$ cat src/rtl/adc_scan_hyst.sv
// Round-robin scanner for an 8-input 12-bit SPI ADC with per-channel hysteresis flags.
// Each frame addresses the next enabled channel and returns the channel addressed in the frame before.
module adc_scan_hyst #(
  parameter int CLK_HZ      = 25000000,
  parameter int SCLK_HZ     = 5000000,
  parameter int N_CH        = 4,
  parameter int CYCLE_PAUSE = 30
) (
  input  logic               clk,
  input  logic               rst,
  input  logic               en,
  input  logic [N_CH-1:0]    ch_mask,
  input  logic [N_CH*12-1:0] th_high,
  input  logic [N_CH*12-1:0] th_low,
  input  logic               spi_miso,
  output logic               spi_mosi,
  output logic               spi_sclk,
  output logic               spi_csn,
  output logic               sample_valid,
  output logic [2:0]         sample_ch,
  output logic [11:0]        sample_data,
  output logic [N_CH*12-1:0] data_all,
  output logic [N_CH-1:0]    above,
  output logic               scan_done
);

  localparam int DATA_W   = 12;
  localparam int HALF_RAW = CLK_HZ / (2 * SCLK_HZ);
  localparam int HALF     = (HALF_RAW < 1) ? 1 : HALF_RAW;
  localparam int HCW      = (HALF > 1) ? $clog2(HALF) : 1;
  localparam int PCW      = $clog2(CYCLE_PAUSE + 1);

  typedef enum logic [1:0] {IDLE, FRAME, UPDATE, PAUSE} state_t;

  state_t            state;
  logic [HCW-1:0]    hcnt;
  logic [3:0]        bcnt;
  logic [PCW-1:0]    pcnt;
  logic [2:0]        cur_ch;
  logic [2:0]        frame_ch;
  logic              prev_valid;
  logic [N_CH-1:0]   mask_q;
  logic [14:0]       din_sh;
  logic [DATA_W-1:0] rx;
  logic [2:0]        nxt_ch;
  logic              start;

  // Nearest set bit strictly after cur, wrapping; a lone enabled channel returns itself.
  function automatic logic [2:0] next_after(input logic [2:0] cur, input logic [N_CH-1:0] m);
    logic [2:0] r;
    int best;
    int d;
    r    = cur;
    best = N_CH + 1;
    for (int i = 0; i < N_CH; i++) begin
      d = (i - int'(cur) + N_CH) % N_CH;
      if (d == 0) d = N_CH;
      if (m[i] && d < best) begin
        best = d;
        r    = 3'(i);
      end
    end
    return r;
  endfunction

  function automatic logic [2:0] top_ch(input logic [N_CH-1:0] m);
    logic [2:0] r;
    r = '0;
    for (int i = 0; i < N_CH; i++)
      if (m[i]) r = 3'(i);
    return r;
  endfunction

  // High threshold checked first so an inverted threshold pair still resolves.
  function automatic logic hyst(input logic [DATA_W-1:0] d, input logic [DATA_W-1:0] hi,
                                input logic [DATA_W-1:0] lo, input logic cur);
    if (d >= hi) return 1'b1;
    if (d <= lo) return 1'b0;
    return cur;
  endfunction

  assign nxt_ch = next_after(cur_ch, ch_mask);
  assign start  = en && (ch_mask != '0) &&
                  ((state == IDLE) || (state == PAUSE && pcnt == PCW'(CYCLE_PAUSE)));

  always_ff @(posedge clk) begin
    if (rst) begin
      state        <= IDLE;
      spi_csn      <= 1'b1;
      spi_sclk     <= 1'b1;
      spi_mosi     <= 1'b0;
      sample_valid <= 1'b0;
      sample_ch    <= '0;
      sample_data  <= '0;
      data_all     <= '0;
      above        <= '0;
      scan_done    <= 1'b0;
      prev_valid   <= 1'b0;
      cur_ch       <= '0;
      hcnt         <= '0;
      bcnt         <= '0;
      pcnt         <= '0;
    end else begin
      sample_valid <= 1'b0;
      scan_done    <= 1'b0;
      if (start) begin
        state    <= FRAME;
        spi_csn  <= 1'b0;
        spi_sclk <= 1'b0;
        spi_mosi <= 1'b0;
        din_sh   <= {1'b0, nxt_ch, 11'b0};
        mask_q   <= ch_mask;
        frame_ch <= nxt_ch;
        hcnt     <= '0;
        bcnt     <= '0;
      end else begin
        case (state)
          IDLE: prev_valid <= 1'b0;
          FRAME: begin
            if (hcnt != HCW'(HALF - 1)) begin
              hcnt <= hcnt + 1'b1;
            end else begin
              hcnt <= '0;
              if (!spi_sclk) begin
                spi_sclk <= 1'b1;
                rx       <= {rx[DATA_W-2:0], spi_miso};
                if (bcnt == 4'd15) state <= UPDATE;
              end else begin
                spi_sclk <= 1'b0;
                spi_mosi <= din_sh[14];
                din_sh   <= {din_sh[13:0], 1'b0};
                bcnt     <= bcnt + 1'b1;
              end
            end
          end
          // Publish stage: the captured word belongs to the channel addressed last frame.
          UPDATE: begin
            spi_csn <= 1'b1;
            pcnt    <= '0;
            state   <= PAUSE;
            if (prev_valid) begin
              sample_valid <= 1'b1;
              sample_ch    <= cur_ch;
              sample_data  <= rx;
              scan_done    <= (cur_ch == top_ch(mask_q));
              for (int i = 0; i < N_CH; i++) begin
                if (cur_ch == 3'(i)) begin
                  data_all[12*i +: 12] <= rx;
                  above[i] <= hyst(rx, th_high[12*i +: 12], th_low[12*i +: 12], above[i]);
                end
              end
            end
            prev_valid <= 1'b1;
            cur_ch     <= frame_ch;
          end
          PAUSE: begin
            if (pcnt == PCW'(CYCLE_PAUSE)) begin
              state      <= IDLE;
              prev_valid <= 1'b0;
            end else begin
              pcnt <= pcnt + 1'b1;
            end
          end
          default: state <= IDLE;
        endcase
      end
    end
  end

endmodule
$ cat config.mk
export PLATFORM = ihp-sg13g2
export DESIGN_NAME = adc_scan_hyst
export DESIGN_NICKNAME = d
export VERILOG_FILES = /design/src/rtl/adc_scan_hyst.sv
export SDC_FILE = /design/constraint.sdc
export NUM_CORES = 1
export LEC_CHECK = 0
export BUFFER_PORTS_ARGS = -buffer_cell sg13g2_buf_2
export CORE_MARGIN = 30
export CORE_UTILIZATION = 55
export DETAILED_ROUTE_END_ITERATION = 8
export PLACE_DENSITY = 0.92
export SKIP_LAST_GASP = 1
export SLEW_MARGIN = 20
export SYNTH_ARGS = -nofsm -noshare
export SYNTH_HDL_FRONTEND = slang
export SYNTH_SLANG_ARGS = --single-unit
$ cat constraint.sdc
create_clock -name clk -period 2.1 [get_ports clk]
set_input_delay 0.105 -clock clk [delete_from_list [all_inputs] [get_ports clk]]
set_output_delay 0.105 -clock clk [all_outputs]
set_load 0.02 [all_outputs]
==> results of run 1 <==
[cell families (layout without fill, tap and decap cells)]
| kind of cell | Yosys count | count (layout) | share of synthesized area [%] |
|---|---|---|---|
| xor+xnor | 34 | 34 | 4.01 |
| buf+inv | 114 | 313 | 6.78 |
| compound gates | 205 | 205 | 16.5 |
| flops | 110 | 110 | 43.8 |
| simple gates | 392 | 392 | 26.8 |
| mux | 14 | 14 | 2.09 |
| other cells | 1 | 110 | 0.0589 |
[metrics by stage]
| stage | total power, mW | cell area [µm²] | setup WS, ns |
|---|---|---|---|
| 6_report | 4.96 | 15400 | 0.440 |
| 5_1_grt | 5.08 | 15400 | 0.265 |
| 4_1_cts | 4.97 | 15400 | 0.455 |
| 3_5_place_dp | 3.25 | 14600 | 0.486 |
| 3_3_place_gp | 3.24 | 14600 | 0.582 |
| 2_1_floorplan | 3.11 | 13100 | 0.874 |
[final timing paths]
kind               start          end  slack (ns)
max             state[0]     above[1]        0.44
min           ch_mask[2]    mask_q[2]        0.03
max reg2reg     state[0]     above[1]        0.44
min reg2reg  frame_ch[2]  frame_ch[2]        0.28
[flip-flops by register name, indices dropped and copies added, names as in the netlist, 2 cells and up]
| register | count |
|---|---|
| frame_ch | 3 |
| pcnt | 5 |
| state | 2 |
| din_sh | 4 |
| rx | 12 |
| sample_data | 12 |
| sample_ch | 3 |
| bcnt | 4 |
| mask_q | 3 |
| cur_ch | 3 |
| above | 4 |
| data_all | 48 |
[cells in the mapped netlist (all sizes together) (18+ instances only)]
cell    count  area [µm²]
nand2     174        1270
dfrbpq    110        5390
a21oi     102         931
buf        67         577
nand2b     57         517
o21ai      56         508
inv        47         258
nor2b      45         415
nor2       43         312
a22oi      22         239
xnor2      22         319
a221oi     18         261
[power by group]
group,internal [mW],switching [mW]
clock network,1.14,0.579
logic,0.149,0.180
registers,2.88,0.0230
total,4.18,0.782
[repair_timing]
item                      in CTS  in global routing
hold buffers                   1                  2
setup buffers                  0                  0
hold endpoints to repair       1                  2
[routing by layer]
metal	vias up	part of all wire, %	global-route usage [%]	wire length, µm
Metal3	342	43	15.1	14600
Metal4	7	6.0	0.324	2010
Metal5	-	0.29	0.0781	98
Metal2	3285	50	24.9	16900
Metal1	3517	-	-	-
[cell type report]
| class | count | area (µm²) |
|---|---|---|
| inverters | 47 | 258 |
| fillers | 1059 | 6580 |
| clock buffers | 17 | 749 |
| multi-input cells | 645 | 6080 |
| repair buffers | 247 | 2140 |
| clock inverters | 2 | 10.9 |
| tie cells | 110 | 798 |
| flip-flops and latches | 110 | 5390 |
==> qor.yml, run 1 <==
setup_path:
  crit_fanout: 8
  cp.depth: 7
  worstSetupPathType: "reg -> reg"
  cp-end-kind: "flop"
  reg2reg_depth: 7
  critical-path-top-delay-family: "simple AND/OR/NAND/NOR gates"
  arrival_ns: 1.83
  cp-start-kind: "flop"
  crit_path_top_delay_cell: "nor4_2"
  path_buf_inv: 0
  cp.required_ns: 2.27
  cpPeakStageDelay_ns: 0.46
  cp_cell_sequence: "nand2b_1 > nor4_2 > nand4_1 > nor4_1 > nor3_1 > o21ai_1 > a21oi_1"
sta:
  slew-limit-headroom_pct: 81.1
  setup_viol: 0
  period_share_pct: 79.1
  finalHoldViolations: 0
  worst_pin_slew_ns: 0.475
  whs_ns: 0.0310
  tns_ns: 0
  fin_skew_ns: 0.00852
  rsz0062_at_grt: "false"
  drv_fanout: 1
  finalCriticalPeriod_ns: 1.66
  fmax_ghz: 0.602
  finalMaxSlewViolations: 0
floorplanning:
  fp.dieW_um: 210
  die_h_um: 210
  well_tap_count: 0
  core_um2: 22000
  num_io_pins: 176
  rows: 39
  fp.dieArea_um2: 43900
  initial_core_util_pct: 55.9
logic_synthesis:
  syn_area_per_cell_um2: 14.2
  ys_ff_latch: 110
  syn_inst: 870
  syn_area_um2: 12300
  yosys_warnings: 1
  synth_cell_types: 38
  synth_seq_area_share_pct: 43.8
  synth_top_flop_cell: "dfrbpq_1"
routing:
  ant_nets: 0
  vias: 7151
  firstDrtPassIters: 4
  wl_per_cell_um: 28.5
  drt-vias-per-instance: 6.07
  routed_wl_um: 33600
  drtIter0Drc: 427
  drc: 0
placement:
  place_congestion: 0.608
  placedCellCount: 1156
  dp_hpwl_um: 27400
  port-buffer-count: 175
clock_network:
  cts_resized: 0
  h-tree-depth: 4
  numCtsBuffers: 17
  clk_pin_slew_worst_paths_ns: 0.03
  root_buffer: "buf_8"
  cts_tree: "done"
  clockBufferDepth: 2
  clk_latency_ns: 0.30
  cts_sinks: 110
cells_and_area:
  final_core_util_pct: 70.1
  layout_commonest_cell: "buf_2"
  area_delta_synth_final_pct: 25.3
  instances_no_fill: 1178
  antenna_cells: 0
  layout-drive-gt1-share_pct: 17.3
  final_cell_mix: "buf_2, nand2_1, dfrbpq_1, tiehi, a21oi_1"
  finalNetCount: 1282
run:
  maxCapViolCount: 0
grt:
  grt_pass1_vias: 6855
  grt_max_degree: 17
  grt_overflow: 0
  grt_first_pass_wirelength_um: 49500
  track_usage_pct: 9.82
  antenna_found_initial: 0
pwr:
  power_density_nw_per_um2: 321
  leakage_nw: 500
  peakVddDrop_mv: 9.79
hold_path:
  hp-class: "in -> reg"
  hold_path_depth: 2
run_status:
  run_status: "finished with violations"
  violations: "fanout limit"
Note: power is estimated with default switching activity, not from simulation.
==> inputs of run 2 (changes only) <==
Clock period 2.1 ns to 1.65 ns, I/O delays scaled along.
==> run 2 against run 1 <==
Effect of this change:
- the flow still finishes with violations (fanout limit)
- routed wire length decreased by 0.54%
- utilization grew 0.58 points
- combinational power increased by 27%
- final cell count increased by 1.4%
- hold slack improved by 0.039 ns
- clock power grew 27%
- global-route usage decreased by 0.056 points
- sequential power rose by 27%
- critical endpoint is now mask_q[3]
- largest cell class unchanged
- largest power group unchanged
==> qor.yml, run 2 (synthesis gave the netlist of run 1 again) <==
placement:
  pre_cts_slack_ns: 0.110
  place_congestion: 0.608
  port-buffer-count: 175
  dp_hpwl_um: 27500
pwr:
  peakVddDrop_mv: 6.98
  power_density_nw_per_um2: 406
  leakage_nw: 491
sta:
  rsz0062_at_grt: "false"
  setup_viol: 0
  finalHoldViolations: 0
  worst_pin_slew_ns: 0.375
  finalCriticalPeriod_ns: 1.54
  tns_ns: 0
  period_share_pct: 93.6
  slew-limit-headroom_pct: 85.1
  fmax_ghz: 0.647
  finalMaxSlewViolations: 0
  drv_fanout: 1
  finalWorstSetupSlack_ns: 0.105
  fin_skew_ns: 0.00448
floorplanning:
  initial_core_util_pct: 55.9
  die_h_um: 210
  well_tap_count: 0
  rows: 39
  core_um2: 22000
  fp.dieArea_um2: 43900
  fp.dieW_um: 210
  num_io_pins: 176
clock_network:
  clockBufferDepth: 2
  clk_latency_ns: 0.30
  cts_tree: "done"
  h-tree-depth: 4
  clk_pin_slew_worst_paths_ns: 0.03
  cts_resized: 0
  numCtsBuffers: 17
  root_buffer: "buf_8"
  cts_sinks: 110
routing:
  ant_nets: 0
  routed_wl_um: 33400
  drc: 0
  wl_per_cell_um: 28.0
  drt-metal2-wl_um: 16700
  drt-vias-per-instance: 5.95
  wl_metal3_um: 14500
  firstDrtPassIters: 4
  drtIter0Drc: 514
  wl_metal4_um: 2080
  vias: 7103
cells_and_area:
  largest_reg_flops: 48
  top_regs: "data_all x48, rx x12, sample_data x12"
  area_delta_synth_final_pct: 26.3
  regMostFlops: "data_all"
  layout-drive-gt1-share_pct: 17.2
  layout_commonest_cell: "buf_2"
  antenna_cells: 0
  finalNetCount: 1298
  final_cell_mix: "buf_2, nand2_1, dfrbpq_1, tiehi, a21oi_1"
hold_path:
  hp-class: "in -> reg"
  min_from: "rst"
  min_to: "din_sh[14]"
  hold_path_depth: 4
setup_path:
  cp.required_ns: 1.83
  r2r_end: "mask_q[3]"
  worstSetupPathType: "reg -> reg"
  cp-start-kind: "flop"
  reg2reg_from: "pcnt[1]"
  crit_fanout: 8
  reg2reg_slack_ns: 0.11
  cp-end-kind: "flop"
  arrival_ns: 1.72
  reg2reg_depth: 6
grt:
  grt_max_degree: 17
  grt_first_pass_wirelength_um: 49100
  antenna_found_initial: 0
  grt_pass1_vias: 6873
  grt_overflow: 0
  track_usage_pct: 9.77
run:
  maxCapViolCount: 0
run_status:
  violations: "fanout limit"
  run_status: "finished with violations"
run 2: cell count changes in the layout (fill, tap and decap cells not counted):
cell	change
dlygate4sd3_1	+1
buf_2	+1
buf_1	+14
run 2: worst max-delay path by stage:
| stage | startpoint | to | slack [ns] | depth (start not counted) |
|---|---|---|---|---|
| floorplan | pcnt[1] | rx[3] | 0.42 | 8 |
| global placement | state[1] | rx[6] | 0.20 | 8 |
| detailed placement | state[1] | rx[7] | 0.11 | 8 |
| CTS | state[1] | rx[7] | 0.09 | 8 |
| global route | state[1] | data_all[43] | 0.001 | 7 |
| finish | pcnt[1] | mask_q[3] | 0.11 | 6 |
run 2: repair_timing:
item	4_1_cts	5_1_grt
setup buffers	0	2
endpoints found under the setup margin	0	7
hold endpoints to repair	4	0
hold buffers	4	0
run 2: stage by stage:
stage | power (mW) | utilization [%] | hold slack (ns) | area, µm² | cells
floorplan | 3.96 | - | 0.178 | 13100 | 979
global placement | 4.12 | 66.9 | 0.273 | 14700 | 1169
detailed placement | 4.13 | 66.9 | 0.271 | 14700 | 1169
CTS | 6.32 | 70.6 | 0.0605 | 15500 | 1192
global route | 6.46 | 70.7 | 0.0891 | 15600 | 1194
finish | 6.31 | 70.7 | 0.0702 | 15600 | 1194
run 2: cell type report:
cell class / instances / area, µm²
Clock buffer: 17 / 749
Clock inverter: 2 / 10.9
Fill cell: 1057 / 6450
Inverter: 47 / 258
Multi-Input combinational cell: 645 / 6080
Sequential cell: 110 / 5390
Tie cell: 110 / 798
Timing Repair Buffer: 263 / 2270
run 2: critical path, cell delays in order (launching register included):
cell	delay (ns)
dfrbpq_1	0.23
nor2b_2	0.17
nand4_1	0.23
a21oi_2	0.12
nand2_2	0.11
nor2_1	0.33
mux2_1	0.24
run 2: power breakdown:
| part | switching, mW | internal, mW | total [mW] |
|---|---|---|---|
| clock | 0.740 | 1.45 | 2.19 |
| combinational | 0.226 | 0.193 | 0.419 |
| sequential | 0.0283 | 3.67 | 3.70 |
| total | 0.994 | 5.32 | 6.31 |
run 2: layer usage:
metal	share of wire [%]	vias up	track usage, %
Metal3	43	273	15.0
Metal5	0.43	-	0.117
Metal4	6.2	12	0.511
Metal1	-	3542	-
Metal2	50	3276	24.4
